<file path="src/rtl/frame_window_reader_if.sv">
// Signal bundle between the frame window reader, its window buffer, coefficient ROM
// and the downstream sample sink. The reader side is the master.
interface frame_window_reader_if #(
    parameter int WIDTH      = 16,
    parameter int COEF_WIDTH = 16,
    parameter int FRAME_SIZE = 306
);
    localparam int ADDR_W = $clog2(FRAME_SIZE);

    logic                  buf_idle_i;
    logic                  buf_valid_i;
    logic [WIDTH-1:0]      buf_data_i;
    logic                  buf_rd_en_o;
    logic                  start_move_o;
    logic [ADDR_W-1:0]     coef_addr_o;
    logic [COEF_WIDTH-1:0] coef_i;
    logic                  out_valid_o;
    logic                  out_ready_i;
    logic [WIDTH-1:0]      out_data_o;
    logic                  out_last_o;
    logic                  frame_done_o;

    modport master (
        input  buf_idle_i,
        input  buf_valid_i,
        input  buf_data_i,
        output buf_rd_en_o,
        output start_move_o,
        output coef_addr_o,
        input  coef_i,
        output out_valid_o,
        input  out_ready_i,
        output out_data_o,
        output out_last_o,
        output frame_done_o
    );

    modport slave (
        output buf_idle_i,
        output buf_valid_i,
        output buf_data_i,
        input  buf_rd_en_o,
        input  start_move_o,
        input  coef_addr_o,
        output coef_i,
        input  out_valid_o,
        output out_ready_i,
        input  out_data_o,
        input  out_last_o,
        input  frame_done_o
    );
endinterface

</file>
<file path="src/rtl/frame_window_reader.sv">
// Reads one frame from the window buffer, multiplies each sample by its window
// coefficient (Q-format, rounded and saturated) and streams it out, then requests a hop.
module frame_window_reader #(
    parameter int WIDTH      = 16,
    parameter int FRAME_SIZE = 306,
    parameter int COEF_WIDTH = 16,
    parameter int FRAC_BITS  = 15
) (
    input  logic                  clk,
    input  logic                  rst,
    frame_window_reader_if.master bus
);
    localparam int IDX_W = $clog2(FRAME_SIZE);
    localparam int CNT_W = $clog2(FRAME_SIZE + 1);
    localparam int P_W   = WIDTH + COEF_WIDTH + 1;

    localparam logic [CNT_W-1:0]      CNT_MAX  = CNT_W'(FRAME_SIZE);
    localparam logic [IDX_W-1:0]      IDX_LAST = IDX_W'(FRAME_SIZE - 1);
    localparam logic signed [P_W-1:0] RND      = P_W'(2 ** (FRAC_BITS - 1));
    localparam logic signed [P_W-1:0] MAXV     = P_W'((2 ** (WIDTH - 1)) - 1);
    localparam logic signed [P_W-1:0] MINV     = P_W'(-(2 ** (WIDTH - 1)));

    localparam logic [2:0] WAIT_FILL = 3'd0;
    localparam logic [2:0] READ      = 3'd1;
    localparam logic [2:0] DRAIN     = 3'd2;
    localparam logic [2:0] MOVE      = 3'd3;
    localparam logic [2:0] WAIT_BUSY = 3'd4;

    function automatic logic signed [P_W-1:0] round_shift(input logic signed [P_W-1:0] p);
        logic signed [P_W-1:0] t;
        t = p + RND;
        return t >>> FRAC_BITS;
    endfunction

    function automatic logic signed [WIDTH-1:0] saturate(input logic signed [P_W-1:0] v);
        if (v > MAXV) begin
            return MAXV[WIDTH-1:0];
        end else if (v < MINV) begin
            return MINV[WIDTH-1:0];
        end else begin
            return v[WIDTH-1:0];
        end
    endfunction

    logic [2:0]       state;
    logic [2:0]       state_nxt;
    logic [CNT_W-1:0] count;

    logic stall;
    logic rd_en;
    logic hs;

    logic                         vld_p1;
    logic signed [WIDTH-1:0]      sample_p1;
    logic [IDX_W-1:0]             idx_p1;
    logic                         vld_p2;
    logic signed [WIDTH-1:0]      sample_p2;
    logic [IDX_W-1:0]             idx_p2;
    logic                         adv_q;
    logic signed [COEF_WIDTH-1:0] coef_hold;
    logic signed [COEF_WIDTH-1:0] coef_eff;
    logic signed [P_W-1:0]        prod;
    logic signed [WIDTH-1:0]      res;

    logic             out_valid;
    logic [WIDTH-1:0] out_data;
    logic             out_last;

    assign stall = out_valid && !bus.out_ready_i;
    assign rd_en = (state == READ) && (count < CNT_MAX) && !stall;
    assign hs    = rd_en && bus.buf_valid_i;

    always_comb begin
        state_nxt = state;
        case (state)
            WAIT_FILL: if (bus.buf_idle_i) state_nxt = READ;
            READ:      if (count == CNT_MAX) state_nxt = DRAIN;
            DRAIN:     if (!vld_p1 && !vld_p2 && !out_valid) state_nxt = MOVE;
            MOVE:      state_nxt = WAIT_BUSY;
            WAIT_BUSY: if (!bus.buf_idle_i) state_nxt = WAIT_FILL;
            default:   state_nxt = WAIT_FILL;
        endcase
    end

    // The ROM answers one cycle after the address. If the previous edge was a stall,
    // coef_i now belongs to idx_p1 rather than the stage-2 sample, so use the held copy.
    assign coef_eff = adv_q ? $signed(bus.coef_i) : coef_hold;
    assign prod     = P_W'(sample_p2) * P_W'(coef_eff);
    assign res      = saturate(round_shift(prod));

    always_ff @(posedge clk) begin
        if (rst) begin
            state     <= WAIT_FILL;
            count     <= '0;
            vld_p1    <= 1'b0;
            vld_p2    <= 1'b0;
            out_valid <= 1'b0;
            adv_q     <= 1'b0;
            idx_p1    <= '0;
            out_data  <= '0;
            out_last  <= 1'b0;
        end else begin
            state <= state_nxt;
            if (state == WAIT_FILL && state_nxt == READ) begin
                count <= '0;
            end else if (hs) begin
                count <= count + 1'b1;
            end
            adv_q <= !stall;
            if (!stall) begin
                // stage 1: capture the handshaken sample index
                vld_p1 <= hs;
                if (hs) begin
                    idx_p1 <= count[IDX_W-1:0];
                end
                // stage 2 -> output register
                vld_p2    <= vld_p1;
                out_valid <= vld_p2;
                out_last  <= vld_p2 && (idx_p2 == IDX_LAST);
                if (vld_p2) begin
                    out_data <= res;
                end
            end
        end
    end

    always_ff @(posedge clk) begin
        if (!stall) begin
            if (hs) begin
                sample_p1 <= $signed(bus.buf_data_i);
            end
            sample_p2 <= sample_p1;
            idx_p2    <= idx_p1;
        end
        coef_hold <= coef_eff;
    end

    assign bus.buf_rd_en_o  = rd_en;
    assign bus.start_move_o = (state == MOVE);
    assign bus.coef_addr_o  = idx_p1;
    assign bus.out_valid_o  = out_valid;
    assign bus.out_data_o   = out_data;
    assign bus.out_last_o   = out_last;
    assign bus.frame_done_o = out_valid && bus.out_ready_i && out_last;
endmodule

</file>
<file path="src/flat_wrapper.sv">
// flat-port wrapper written by rule: the top's interface ports become plain ports
module frame_window_reader_flat 
#(
    parameter int WIDTH      = 16,
    parameter int FRAME_SIZE = 306,
    parameter int COEF_WIDTH = 16,
    parameter int FRAC_BITS  = 15
)
  (clk, rst, bus_buf_idle_i, bus_buf_valid_i, bus_buf_data_i, bus_buf_rd_en_o, bus_start_move_o, bus_coef_addr_o, bus_coef_i, bus_out_valid_o, bus_out_ready_i, bus_out_data_o, bus_out_last_o, bus_frame_done_o);
  frame_window_reader_if #(.WIDTH(WIDTH), .COEF_WIDTH(COEF_WIDTH), .FRAME_SIZE(FRAME_SIZE)) bus_i ();
  input  logic clk;
  input  logic rst;
  input wire logic [$bits(bus_i.buf_idle_i)-1:0] bus_buf_idle_i;
  input wire logic [$bits(bus_i.buf_valid_i)-1:0] bus_buf_valid_i;
  input wire logic [$bits(bus_i.buf_data_i)-1:0] bus_buf_data_i;
  output wire logic [$bits(bus_i.buf_rd_en_o)-1:0] bus_buf_rd_en_o;
  output wire logic [$bits(bus_i.start_move_o)-1:0] bus_start_move_o;
  output wire logic [$bits(bus_i.coef_addr_o)-1:0] bus_coef_addr_o;
  input wire logic [$bits(bus_i.coef_i)-1:0] bus_coef_i;
  output wire logic [$bits(bus_i.out_valid_o)-1:0] bus_out_valid_o;
  input wire logic [$bits(bus_i.out_ready_i)-1:0] bus_out_ready_i;
  output wire logic [$bits(bus_i.out_data_o)-1:0] bus_out_data_o;
  output wire logic [$bits(bus_i.out_last_o)-1:0] bus_out_last_o;
  output wire logic [$bits(bus_i.frame_done_o)-1:0] bus_frame_done_o;
  assign bus_i.buf_idle_i = bus_buf_idle_i;
  assign bus_i.buf_valid_i = bus_buf_valid_i;
  assign bus_i.buf_data_i = bus_buf_data_i;
  assign bus_buf_rd_en_o = bus_i.buf_rd_en_o;
  assign bus_start_move_o = bus_i.start_move_o;
  assign bus_coef_addr_o = bus_i.coef_addr_o;
  assign bus_i.coef_i = bus_coef_i;
  assign bus_out_valid_o = bus_i.out_valid_o;
  assign bus_i.out_ready_i = bus_out_ready_i;
  assign bus_out_data_o = bus_i.out_data_o;
  assign bus_out_last_o = bus_i.out_last_o;
  assign bus_frame_done_o = bus_i.frame_done_o;
  frame_window_reader #(.WIDTH(WIDTH), .FRAME_SIZE(FRAME_SIZE), .COEF_WIDTH(COEF_WIDTH), .FRAC_BITS(FRAC_BITS)) u_core (.clk(clk), .rst(rst), .bus(bus_i));
endmodule
</file>
<file path="config.mk">
export PLATFORM = asap7
export DESIGN_NAME = frame_window_reader_flat
export DESIGN_NICKNAME = d
export VERILOG_FILES = /design/src/rtl/frame_window_reader_if.sv /design/src/rtl/frame_window_reader.sv /design/src/flat_wrapper.sv
export SDC_FILE = /design/constraint.sdc
export NUM_CORES = 1
export LEC_CHECK = 0
export BUFFER_PORTS_ARGS = -buffer_cell BUFx2_ASAP7_75t_R
export CORE_ASPECT_RATIO = 0.8
export CORE_UTILIZATION = 27
export CORNER = BC
export DETAILED_ROUTE_END_ITERATION = 8
export PLACE_DENSITY = 0.52
export SLEW_MARGIN = 20
export SYNTH_ARGS = -nofsm -noshare
export SYNTH_HDL_FRONTEND = slang
export SYNTH_SLANG_ARGS = --single-unit
</file>
<file path="constraint.sdc">
# times in ps, capacitances in fF
create_clock -name clk -period 930 [get_ports clk]
set_input_delay 93 -clock clk [delete_from_list [all_inputs] [get_ports clk]]
set_output_delay 93 -clock clk [all_outputs]
set_load 2 [all_outputs]
</file>
======== Word level (Yosys, flattened, before mapping) ========
Index checks and enable logic that the tools add are counted.
storage, ports and cells
  output and inout bits ................... 30
  flip-flop bits (word level) ............. 99
  logic and storage cells ................. 54
  input port bits ......................... 37
cells by class
  eq/ne operators ......................... 7
  mux-type cells .......................... 8
  add/sub/neg operators ................... 2
  multipliers ............................. 1
  $lt $le $gt $ge ......................... 3
  bitwise gates (word level) .............. 1
  reduce and logical (&&, ||, !) cells .... 19
operators with widths
  operator                                                         count
  2-to-1 mux 16 bit                                                3
  adder 32 x 16 -> 33 bit, second input constant                   1
  multiplier 16 x 16 -> 32 bit                                     1
  equality test 9 bit, second input constant                       2
  greater-than comparator 18 x 16 -> 1 bit, second input constant  1
  less-than comparator 18 x 16 -> 1 bit, second input constant     1
  one-hot mux 3 bit (5 select lines)                               1
  2-to-1 mux 3 bit                                                 4
  logical AND 1 bit                                                10
  adder 9 x 1 -> 9 bit, second input constant                      1
  less-than comparator 9 bit, second input constant                1
  equality test 3 x 1 -> 1 bit, second input constant              2
  equality test 3 x 2 -> 1 bit, second input constant              2
  zero test 1 bit                                                  5
  AND reduction 2 bit                                              2
  equality test 3 bit, second input constant                       1
  zero test 3 bit                                                  1
  OR reduction 2 bit                                               1
  inverter 1 bit                                                   1

======== Longest topological paths before layout ========
Gate-level depths: netlist of run 1.
  word-level depth ........................ 8
  gate-level depth with buffers ........... 32
  gate-level depth less buffers ........... 27

======== Worst setup path before layout of run 1 ========
No wires, ideal clock.
  kind .................................... input -> register
  start ................................... in bus_coef_i[2]
  end ..................................... reg u_core.out_data[10] (netlist: u_core.bus.out_data_o[10])
  data required time ...................... 914.8 ps
  setup slack ............................. 109.2 ps
  setup time .............................. 15.2 ps
  path buffers ............................ 3
  arrival ................................. 805.7 ps
  stages on the path ...................... 27
  path through ............................ NOR2x1 > OR2x2 > BUFx3 > XNOR2x2 > XNOR2x2 > NAND2x1 > BUFx2 > AO21x1 > OA21x2 > NOR2x1 > FAx1 > INVx1 > FAx1 > INVx1 > FAx1 > INVx1 > FAx1 > XOR2x2 > NAND2x1 > AO21x1 > AO21x1 > OA211x2 > OA31x2 > NAND3x1 > OA31x2 > BUFx6f > OA31x2
on the way
  cells in the longest elaborated chain, start to end .. 6
  elaborated cells between the ends (all ways) .. 7
  those cells by class .................... add/sub: 1; mul: 1; order compare: 2; mux: 3
ends and longest elaborated chain
  what                                   RTL line                    source
  from (decl)                            flat_wrapper.sv:19          input wire logic [$bits(bus_i.coef_i)-1:0] bus_coef_i;
  2-to-1 mux 16 bit (*)                  frame_window_reader.sv:87   assign coef_eff = adv_q ? $signed(bus.coef_i) : coef_hold;
  multiplier 16 x 16 -> 32 bit (*)       frame_window_reader.sv:88   assign prod = P_W'(sample_p2) * P_W'(coef_eff);
  adder 32 x 16 -> 33 bit (*)            frame_window_reader.sv:31   t = p + RND;
  less-than comparator 18 x 16 -> 1 bit  frame_window_reader.sv:38   end else if (v < MINV) begin
  2-to-1 mux 16 bit                      frame_window_reader.sv:38
  2-to-1 mux 16 bit (*)                  frame_window_reader.sv:36   if (v > MAXV) begin
  to (signal assigned)                   frame_window_reader.sv:121  out_data <= res;
  to (decl)                              frame_window_reader.sv:66   logic [WIDTH-1:0] out_data;
Every way passes the cells marked *; elsewhere a longest branch is shown, timed or not.
A chain may end at the register's enable or synchronous reset.

======== Final worst setup path of run 1 ========
  start ................................... reg u_core.adv_q
  end ..................................... reg u_core.out_data[4] (netlist: u_core.bus.out_data_o[4])
on the way
  cells in the longest elaborated chain, start to end .. 6
  elaborated cells between the ends (all ways) .. 7
  those cells by class .................... add/sub: 1; mul: 1; order compare: 2; mux: 3
ends and longest elaborated chain
  what                                   RTL line                    source
  from (decl)                            frame_window_reader.sv:59   logic adv_q;
  from (signal assigned)                 frame_window_reader.sv:109  adv_q <= !stall;
  2-to-1 mux 16 bit (*)                  frame_window_reader.sv:87
  multiplier 16 x 16 -> 32 bit (*)       frame_window_reader.sv:88
  adder 32 x 16 -> 33 bit (*)            frame_window_reader.sv:31
  less-than comparator 18 x 16 -> 1 bit  frame_window_reader.sv:38
  2-to-1 mux 16 bit                      frame_window_reader.sv:38
  2-to-1 mux 16 bit (*)                  frame_window_reader.sv:36
Marked as above.

==> metrics.cfg, run 1 <==
[status]
outcome = completed

[placement]
io_buffers = 66
placed_wire_length_estimate_after_detailed_placement_um = 4057
placement.cell_area_um2 = 217.4
placedCellCount = 2079
routabilityCongestion = 0.5708

[route]
finalWirelength_um = 4865
vias_per_cell = 6.919
drt_first_iter_violations = 411
drt.antenna.violating_nets = 0
route.detailed.wl_per_inst_um = 2.318
post_route_drc = 0
dr_total_vias = 14520
drt_first_pass_iters = 4

[timing]
setup_tns_ps = 0
drv_slew = 0
finalWorstPathRequiredPeriod_ps = 887.6
rsz0062_at_grt = no
final_min_period_over_clock_period_pct = 95.44
final_setup_skew_ps = 5.579
fmaxAchievable_ghz = 1.127
worst_pin_slew_ps = 199.2
hold_viol_final = 0
timing.slew.headroom_pct = 37.76
finalSetupViolations = 0
whs_ps = 33.88

[worst_setup_path]
timing.critical_path.depth = 25
worst-endpoint-arrival_ps = 926
critical_path.endpoint_type = register
critical_path.max_stage_delay_ps = 84
slowest_stage = FAx1_ASAP7_75t_R
critPathMostFrequentCell = FAx1_ASAP7_75t_R
path_delay_family = adder cells
critical_path_buf_inv_count = 5
crit_fanout = 25
crit_path_start_kind = register
crit_type = register to register
critical_path_required_ps = 969
reg2reg_depth = 25

[final_layout]
final-seq-area_um2 = 28.87
antennaDiodeCount = 0
layout.cells.most_common = INVx1_ASAP7_75t_R
post_route_cells_drive_above_1_share_pct = 30.19
fillers = 3553
layout.nets = 2117
stdcell_area_um2 = 220.9
final-instance-count-excl-fill = 2099
multiInputGateArea_um2 = 156.3
mostFrequentLayoutCells = INVx1_ASAP7_75t_R, NOR2x1_ASAP7_75t_R, FAx1_ASAP7_75t_R
area_growth_pct = 4.685

[die]
die_w_um = 33.25
initial_core_util_pct = 27.21
core.rowCount = 92
fp.dieArea_um2 = 897.9
core_region_area_um2 = 775.3
pin_count = 67
die-height_um = 27.00

[global_routing]
pin_count_of_the_biggest_net_entering_global_routing = 49
tot_gr_track_use_pct = 6.617
grt_pass1_vias = 13660
global_route_wire_length_before_repair_um = 7520
grt_remaining_overflow = 0

[clock_tree]
cts.clk_slew.worst_paths_ps = 18
numCtsBuffers = 9
max_buffers_root_to_sink = 2
ctsHoldBuffers = 0
cts_root_buf = BUFx8_ASAP7_75t_R
cts_sinks = 99
post_cts.resized_instances = 0
worst_skew_pair.late_latency_ps = 50
htreeDepth = 3
post_cts_setup_buffer_count = 0
tritoncts = built

[min_path]
hold_class = register to register
min_delay_path_depth = 1

[logic_synthesis]
synth_sequential_area_ratio_pct = 13.68
cell_count_after_synthesis = 1851
ys_ff_latch = 99
synth.distinct_cells = 48
yosys_warning_total = 1
postSynthNetCount = 2105
netlist_area_um2 = 211.0
yosys_most_used_dff = DFFHQNx1_ASAP7_75t_R
synth_area_per_cell_um2 = 0.1140
synth_async_sr_flop_share_pct = 0

[run]
drv_cap = 0

-- sequential cells by signal, summed over array words and instances, names as in the netlist, 3 cells and up --
signal                  flops
u_core.bus.coef_addr_o      9
u_core.bus.out_data_o      16
u_core.sample_p2           16
u_core.coef_hold           16
u_core.count                9
u_core.sample_p1           16
u_core.idx_p2               9
u_core.state                3
-- per-stage QoR --
step / utilization, % / worst slack [ps]
floorplan: - / 109.2
finish: 28.49 / 42.39
CTS: 28.44 / 13.51
global route: 28.49 / 11.53
detailed placement: 28.04 / 7.952
global placement: 28.04 / 8.353
-- layer usage --
| metal | GRT usage [%] | vias up | wire [µm] |
|---|---|---|---|
| M2 | 17.53 | 8431 | 2168 |
| M7 | 0 | - | 0 |
| M3 | 12.17 | 811 | 2206 |
| M6 | 0 | 0 | 0 |
| M5 | 0.9092 | 0 | 72 |
| M1 | - | 5205 | - |
| M4 | 1.704 | 75 | 417 |
-- cells by family (layout without fill, tap and decap cells) --
family,count (synthesis),in the layout,share of synthesized area [%]
DFF,99,99,13.68
adders and majority gates,273,273,24.48
and+or+nand+nor,588,588,25.09
AOI/OAI and AO/OA,230,230,13.48
buffers and inverters,516,533,12.24
xor gates and xnor gates,145,145,11.04
-- path summary, 6_finish.rpt --
| check | startpoint | to | slack, ps |
|---|---|---|---|
| min reg2reg | u_core.sample_p1[9] | u_core.sample_p2[9] | 34 |
| max | u_core.adv_q | u_core.bus.out_data_o[4] | 42 |
| max reg2reg | u_core.adv_q | u_core.bus.out_data_o[4] | 42 |
| min | u_core.sample_p1[9] | u_core.sample_p2[9] | 34 |
-- worst register-to-register path: stages, from the launching register on --
cell                  delay, ps
DFFHQNx1_ASAP7_75t_R         83
BUFx3_ASAP7_75t_R            45
INVx3_ASAP7_75t_R            26
NAND2x2_ASAP7_75t_R          23
AND2x4_ASAP7_75t_R           36
NOR2x1_ASAP7_75t_R           27
XNOR2x2_ASAP7_75t_R          28
XNOR2x2_ASAP7_75t_R          27
FAx1_ASAP7_75t_R             46
FAx1_ASAP7_75t_R             56
FAx1_ASAP7_75t_R             36
INVx1_ASAP7_75t_R            16
FAx1_ASAP7_75t_R             31
INVx1_ASAP7_75t_R            14
FAx1_ASAP7_75t_R             84
XOR2x2_ASAP7_75t_R           46
INVx1_ASAP7_75t_R             7
OR4x1_ASAP7_75t_R            30
AND2x2_ASAP7_75t_R           22
NAND2x1_ASAP7_75t_R          11
AND4x1_ASAP7_75t_R           24
OAI21x1_ASAP7_75t_R          15
AO21x1_ASAP7_75t_R           24
XNOR2x2_ASAP7_75t_R          38
OA31x2_ASAP7_75t_R           50
OA31x2_ASAP7_75t_R           35
-- layout make-up --
type	count	area share (%)
tap	231	3.050
timing repair buffer	93	3.248
clock buffer	10	0.8186
sequential	99	13.07
multi-input combinational	1236	70.76
clock inverter	6	0.5941
inverter	424	8.457
-- Yosys cell counts, types with 4 or more instances --
cell type | count | area, µm²
AND2x2_ASAP7_75t_R | 70 | 6.124
AND3x1_ASAP7_75t_R | 36 | 3.149
AND4x1_ASAP7_75t_R | 11 | 1.123
AND5x1_ASAP7_75t_R | 5 | 0.5832
AO21x1_ASAP7_75t_R | 50 | 4.374
AO221x1_ASAP7_75t_R | 4 | 0.5832
AOI211x1_ASAP7_75t_R | 4 | 0.6998
AOI21x1_ASAP7_75t_R | 38 | 4.432
BUFx2_ASAP7_75t_R | 86 | 6.269
DFFHQNx1_ASAP7_75t_R | 99 | 28.87
FAx1_ASAP7_75t_R | 217 | 44.29
INVx1_ASAP7_75t_R | 420 | 18.37
MAJx2_ASAP7_75t_R | 56 | 7.348
NAND2x1_ASAP7_75t_R | 70 | 6.124
NOR2x1_ASAP7_75t_R | 252 | 22.04
NOR3x1_ASAP7_75t_R | 4 | 0.6415
OA211x2_ASAP7_75t_R | 37 | 4.316
OA21x2_ASAP7_75t_R | 50 | 5.103
OA221x2_ASAP7_75t_R | 4 | 0.9331
OA31x2_ASAP7_75t_R | 19 | 4.155
OAI21x1_ASAP7_75t_R | 8 | 0.9331
OR2x2_ASAP7_75t_R | 59 | 5.161
OR3x1_ASAP7_75t_R | 50 | 4.374
OR4x1_ASAP7_75t_R | 18 | 1.837
OR5x1_ASAP7_75t_R | 6 | 0.6998
XNOR2x2_ASAP7_75t_R | 75 | 12.03
XOR2x2_ASAP7_75t_R | 68 | 10.91
Power of run 1 is not shown: default switching activity piles up to over one toggle a cycle in this logic, so the estimate is an artifact.
==> run 2, diff against run 1 <==
--- a/config.mk
+++ b/config.mk
@@ -10,8 +10,10 @@
 export CORE_UTILIZATION = 27
 export CORNER = BC
 export DETAILED_ROUTE_END_ITERATION = 8
+export GPL_ROUTABILITY_DRIVEN = 0
+export GPL_TIMING_DRIVEN = 0
 export PLACE_DENSITY = 0.52
-export SLEW_MARGIN = 20
+export SLEW_MARGIN = 0
 export SYNTH_ARGS = -nofsm -noshare
 export SYNTH_HDL_FRONTEND = slang
 export SYNTH_SLANG_ARGS = --single-unit
==> run 2 against run 1 <==
Clock-buffer cell count unchanged. Non-clock buffer count increased by 68. Sequential share of layout area decreased by 0.31 points. Sequential cell count unchanged. Worst hold slack improved by 1.0 ps. Die area unchanged. Clock skew about the same. Critical path type unchanged. First-iteration DRC count decreased by 32%. Critical path depth increased by 3. Cell area increased by 2.4%.
==> metrics.cfg, run 2 (synthesis results as in run 1) <==
[final_layout]
layout.cells.most_common = INVx1_ASAP7_75t_R  ; unchanged
area_growth_pct = 7.208  ; was 4.685%
post_route_cells_drive_above_1_share_pct = 32.64  ; was 30.19%
layout.nets = 2185  ; was 2117
antennaDiodeCount = 0  ; unchanged
mostFrequentLayoutCells = INVx1_ASAP7_75t_R, NOR2x1_ASAP7_75t_R, FAx1_ASAP7_75t_R  ; unchanged

[die]
fp.dieArea_um2 = 897.9  ; unchanged
die-height_um = 27.00  ; unchanged
die_w_um = 33.25  ; unchanged
initial_core_util_pct = 27.21  ; unchanged
core_region_area_um2 = 775.3  ; unchanged
pin_count = 67  ; unchanged
core.rowCount = 92  ; unchanged

[global_routing]
global_route_wire_length_before_repair_um = 8042  ; was 7520 µm
grt_remaining_overflow = 0  ; unchanged
pin_count_of_the_biggest_net_entering_global_routing = 21  ; was 49
grt_pass1_vias = 14230  ; was 13660
tot_gr_track_use_pct = 7.186  ; was 6.617%

[clock_tree]
tritoncts = built  ; unchanged
htreeDepth = 3  ; unchanged
max_buffers_root_to_sink = 2  ; unchanged
worst_skew_pair.late_latency_ps = 50  ; about the same
post_cts.resized_instances = 0  ; unchanged
ctsHoldBuffers = 0  ; unchanged
cts_sinks = 99  ; unchanged
numCtsBuffers = 9  ; unchanged
cts_root_buf = BUFx8_ASAP7_75t_R  ; unchanged
cts.clk_slew.worst_paths_ps = 17  ; was 18 ps
post_cts_setup_buffer_count = 0  ; unchanged

[worst_setup_path]
slowest_stage = FAx1_ASAP7_75t_R  ; unchanged
reg2reg_to = u_core.bus.out_data_o[11]  ; was u_core.bus.out_data_o[4]
critical_path.max_stage_delay_ps = 86  ; was 84 ps
critPathMostFrequentCell = FAx1_ASAP7_75t_R  ; unchanged
crit_type = register to register  ; unchanged
critical_path_required_ps = 971  ; was 969 ps
crit_path_start_kind = register  ; unchanged
reg2reg_depth = 28  ; was 25
ff2ff_setup_slack_ps = 61  ; was 42 ps
critical_path.endpoint_type = register  ; unchanged
crit_fanout = 10  ; was 25
worst-endpoint-arrival_ps = 909  ; was 926 ps
r2r_start = u_core.adv_q  ; unchanged

[timing]
finalSetupViolations = 0  ; unchanged
final_setup_skew_ps = 5.567  ; was 5.579 ps
setup_tns_ps = 0  ; unchanged
finalWorstPathRequiredPeriod_ps = 868.5  ; was 887.6 ps
hold_viol_final = 0  ; unchanged
worst_pin_slew_ps = 131.9  ; was 199.2 ps
fmaxAchievable_ghz = 1.151  ; was 1.127 GHz
final_min_period_over_clock_period_pct = 93.39  ; was 95.44%
timing.slew.headroom_pct = 58.78  ; was 37.76%
rsz0062_at_grt = no  ; unchanged
drv_slew = 0  ; unchanged

[min_path]
min_delay_path_depth = 1  ; unchanged
timing.hold.worst.start = u_core.sample_p1[9]  ; unchanged
hold_class = register to register  ; unchanged
hold_end = u_core.sample_p2[9]  ; unchanged

[route]
drt.antenna.violating_nets = 0  ; unchanged
dr_total_vias = 15130  ; was 14520
drt_first_pass_iters = 4  ; unchanged
route.detailed.wl_per_inst_um = 2.429  ; was 2.318 µm
post_route_drc = 0  ; unchanged
vias_per_cell = 6.984  ; was 6.919
finalWirelength_um = 5263  ; was 4865 µm
drt_first_iter_violations = 281  ; was 411

[placement]
io_buffers = 66  ; unchanged
placed_wire_length_estimate_after_detailed_placement_um = 4498  ; was 4057 µm

[run]
drv_cap = 0  ; unchanged

[status]
outcome = completed  ; unchanged

## run 2: cell count changes in the layout (fill, tap and decap cells not counted), moves of 2 or more
cell | before | now
BUFx3_ASAP7_75t_R | 27 | 5
BUFx2_ASAP7_75t_R | 66 | 152
BUFx6f_ASAP7_75t_R | 0 | 3
INVx5_ASAP7_75t_R | 2 | 0
## run 2: worst max-delay path by stage
stage                  start                         to  slack, ps  depth (start not counted)
5_1_grt         u_core.adv_q   u_core.bus.out_data_o[5]         22                         28
2_1_floorplan  bus_coef_i[2]  u_core.bus.out_data_o[10]        109                         27
3_3_place_gp   bus_coef_i[2]  u_core.bus.out_data_o[11]         10                         28
3_5_place_dp   bus_coef_i[2]  u_core.bus.out_data_o[13]          6                         28
4_1_cts         u_core.adv_q   u_core.bus.out_data_o[7]         28                         27
6_report        u_core.adv_q  u_core.bus.out_data_o[11]         61                         28
## run 2: cell type report
class / count / area, µm²
inverter: 424 / 18.68
multi-input combinational: 1236 / 156.3
buffer: 92 / 7.144
tap: 231 / 6.736
clock buffer: 10 / 2.012
sequential: 99 / 28.87
clock inverter: 6 / 1.385
fill: 3687 / 549.1
timing repair buffer: 69 / 5.074
## run 2: critical path: cells and delay by family, from the launching register on
kind	cells	cell delay, ps
AO/OA/AOI/OAI	8	180
XOR/XNOR	3	97
adder cells (fa/ha/maj)	4	236
buffers and inverters	7	157
flip-flops	1	39
AND/OR/NAND/NOR	6	136
## run 2: metrics by stage
step                      instance area [µm²]  hold WS (ps)  setup WS [ps]  cells  util [%]
after floorplan                         211.0         36.51          109.2   1851         -
after global placement                  222.5         37.60          9.578   2148     28.70
after detailed placement                222.5         37.73          5.789   2148     28.70
after CTS                               225.9         34.60          28.13   2164     29.14
after global routing                    226.2         37.26          21.79   2167     29.17
final                                   226.2         34.92          61.49   2167     29.17
## run 2: layer usage
layer	vias to the layer above	track usage [%]	wire, µm
M2	8812	18.44	2187
M1	5336	-	-
M6	0	0	6
M4	65	2.290	609
M5	7	1.002	71
M3	914	13.37	2387
M7	-	0	0
Power of run 2 is left out for the same reason.
==> run 3, diff against run 2 <==
--- a/config.mk
+++ b/config.mk
@@ -6,13 +6,14 @@
 export NUM_CORES = 1
 export LEC_CHECK = 0
 export BUFFER_PORTS_ARGS = -buffer_cell BUFx2_ASAP7_75t_R
+export CAP_MARGIN = 20
 export CORE_ASPECT_RATIO = 0.8
-export CORE_UTILIZATION = 27
+export CORE_UTILIZATION = 55
 export CORNER = BC
 export DETAILED_ROUTE_END_ITERATION = 8
 export GPL_ROUTABILITY_DRIVEN = 0
 export GPL_TIMING_DRIVEN = 0
-export PLACE_DENSITY = 0.52
+export PLACE_DENSITY = 0.82
 export SLEW_MARGIN = 0
 export SYNTH_ARGS = -nofsm -noshare
 export SYNTH_HDL_FRONTEND = slang
==> run 3 against run 2 <==
Fmax shrank 2.0%. Die area shrank 48%. Non-clock buffer count shrank 3. Setup slack lost 17 ps. First-iteration DRC count grew 15%. Worst hold slack lost 0.59 ps. Cell area shrank 1.4%. Via count shrank 1.8%. Clock-buffer cell count grew 1. Core utilization grew 30 points. Sequential cell count is the same. Critical path depth shrank 1. Critical path type unchanged.
==> metrics.cfg, run 3 (synthesis results as in run 1) <==
[status]
outcome = completed  ; unchanged

[final_layout]
mostFrequentLayoutCells = INVx1_ASAP7_75t_R, NOR2x1_ASAP7_75t_R, FAx1_ASAP7_75t_R  ; unchanged
layout.nets = 2182  ; was 2185
post_route_cells_drive_above_1_share_pct = 32.54  ; was 32.64%
area_growth_pct = 5.701  ; was 7.208%
stdcell_area_um2 = 223.0  ; was 226.2 µm²
util_after_layout_pct = 59.01  ; was 29.17%
antennaDiodeCount = 0  ; unchanged
layout.cells.most_common = INVx1_ASAP7_75t_R  ; unchanged

[route]
vias_per_cell = 7.213  ; was 6.984
dr_total_vias = 14870  ; was 15130
route.detailed.wl_per_inst_um = 2.148  ; was 2.429 µm
drt_first_iter_violations = 323  ; was 281
drt.antenna.violating_nets = 0  ; unchanged
finalWirelength_um = 4427  ; was 5263 µm
drt_first_pass_iters = 4  ; unchanged
post_route_drc = 0  ; unchanged

[timing]
finalWorstPathRequiredPeriod_ps = 885.8  ; was 868.5 ps
setup_tns_ps = 0  ; unchanged
worst_pin_slew_ps = 132.5  ; was 131.9 ps
final_min_period_over_clock_period_pct = 95.25  ; was 93.39%
rsz0062_at_grt = no  ; unchanged
final_setup_skew_ps = 5.446  ; was 5.567 ps
hold_viol_final = 0  ; unchanged
drv_slew = 0  ; unchanged
fmaxAchievable_ghz = 1.129  ; was 1.151 GHz
timing.slew.headroom_pct = 58.59  ; was 58.78%
post-route-worst-setup-slack_ps = 44.18  ; was 61.49 ps
finalSetupViolations = 0  ; unchanged

[worst_setup_path]
crit_fanout = 10  ; unchanged
path_delay_family = adder cells  ; unchanged
critical_path.endpoint_type = register  ; unchanged
reg2reg_to = u_core.bus.out_data_o[11]  ; unchanged
r2r_start = u_core.adv_q  ; unchanged
slowest_stage = FAx1_ASAP7_75t_R  ; unchanged
crit_path_start_kind = register  ; unchanged
crit_type = register to register  ; unchanged
critical_path_buf_inv_count = 8  ; was 7
critical_path_required_ps = 968  ; was 971 ps
critPathMostFrequentCell = FAx1_ASAP7_75t_R  ; unchanged
ff2ff_setup_slack_ps = 44  ; was 61 ps
worst-endpoint-arrival_ps = 923  ; was 909 ps
timing.critical_path.depth = 27  ; was 28
reg2reg_depth = 27  ; was 28
critical_path.max_stage_delay_ps = 99  ; was 86 ps

[die]
core.rowCount = 64  ; was 92
die_w_um = 23.90  ; was 33.25 µm
initial_core_util_pct = 55.83  ; was 27.21%
pin_count = 67  ; unchanged
die-height_um = 19.52  ; was 27.00 µm
fp.dieArea_um2 = 466.4  ; was 897.9 µm²
core_region_area_um2 = 377.9  ; was 775.3 µm²

[global_routing]
tot_gr_track_use_pct = 11.92  ; was 7.186%
use_m3_pct = 23.06  ; was 13.37%
grt_pass1_vias = 14330  ; was 14230
global_route_wire_length_before_repair_um = 7132  ; was 8042 µm
groute.layer.m2.usage_pct = 27.43  ; was 18.44%
grt.m4_usage_pct = 6.466  ; was 2.290%
pin_count_of_the_biggest_net_entering_global_routing = 20  ; was 21
globalRoute.busiestLayer = M2  ; unchanged
grt_remaining_overflow = 0  ; unchanged

[clock_tree]
worst_skew_pair.late_latency_ps = 48  ; was 50 ps
tritoncts = built  ; unchanged
post_cts_setup_buffer_count = 0  ; unchanged
htreeDepth = 3  ; unchanged
numCtsBuffers = 9  ; unchanged
cts_root_buf = BUFx8_ASAP7_75t_R  ; unchanged
cts_sinks = 99  ; unchanged
post_cts.resized_instances = 0  ; unchanged
max_buffers_root_to_sink = 2  ; unchanged
ctsHoldBuffers = 0  ; unchanged
cts.clk_slew.worst_paths_ps = 18  ; was 17 ps

[run]
drv_cap = 0  ; unchanged

[min_path]
min_delay_path_depth = 1  ; unchanged
timing.hold.worst.start = u_core.sample_p1[8]  ; was u_core.sample_p1[9]
hold_class = register to register  ; unchanged
hold_end = u_core.sample_p2[8]  ; was u_core.sample_p2[9]

[placement]
io_buffers = 66  ; unchanged
placement.cell_area_um2 = 219.5  ; was 222.5 µm²
dpl_worst_slack_ps = 18.46  ; was 5.789 ps
placed_wire_length_estimate_after_detailed_placement_um = 3789  ; was 4498 µm

-- run 3: metal layers --
metal	part of all wire (%)	wire length, µm
M7	0	0
M6	0.16	7
M5	1.5	66
M4	19	826
M3	47	2090
M2	32	1436
-- run 3: worst max path at each step --
stage / slack [ps] / endpoint / from
finish: 44 / u_core.bus.out_data_o[11] / u_core.adv_q
global route: 8 / u_core.bus.out_data_o[11] / u_core.adv_q
CTS: 48 / u_core.bus.out_data_o[12] / u_core.adv_q
detailed placement: 18 / u_core.bus.out_data_o[11] / bus_coef_i[2]
global placement: 22 / u_core.bus.out_data_o[14] / bus_coef_i[2]
floorplan: 109 / u_core.bus.out_data_o[10] / bus_coef_i[2]
-- run 3: layout make-up --
type                            count  area [µm²]
Tap cell                          128       3.732
Timing Repair Buffer               66       4.811
Fill cell                        1839       154.9
Clock inverter                      5       1.035
Multi-Input combinational cell   1236       156.3
Sequential cell                    99       28.87
Buffer                             92       7.144
Inverter                          424       18.68
Clock buffer                       11       2.449
-- run 3: stage by stage --
step / std cells / hold slack (ps)
6_report: 2061 / 34.34
5_1_grt: 2061 / 35.21
4_1_cts: 2061 / 35.98
3_5_place_dp: 2045 / 37.14
3_3_place_gp: 2045 / 37.37
2_1_floorplan: 1851 / 36.51
Power of run 3 is left out for the same reason.
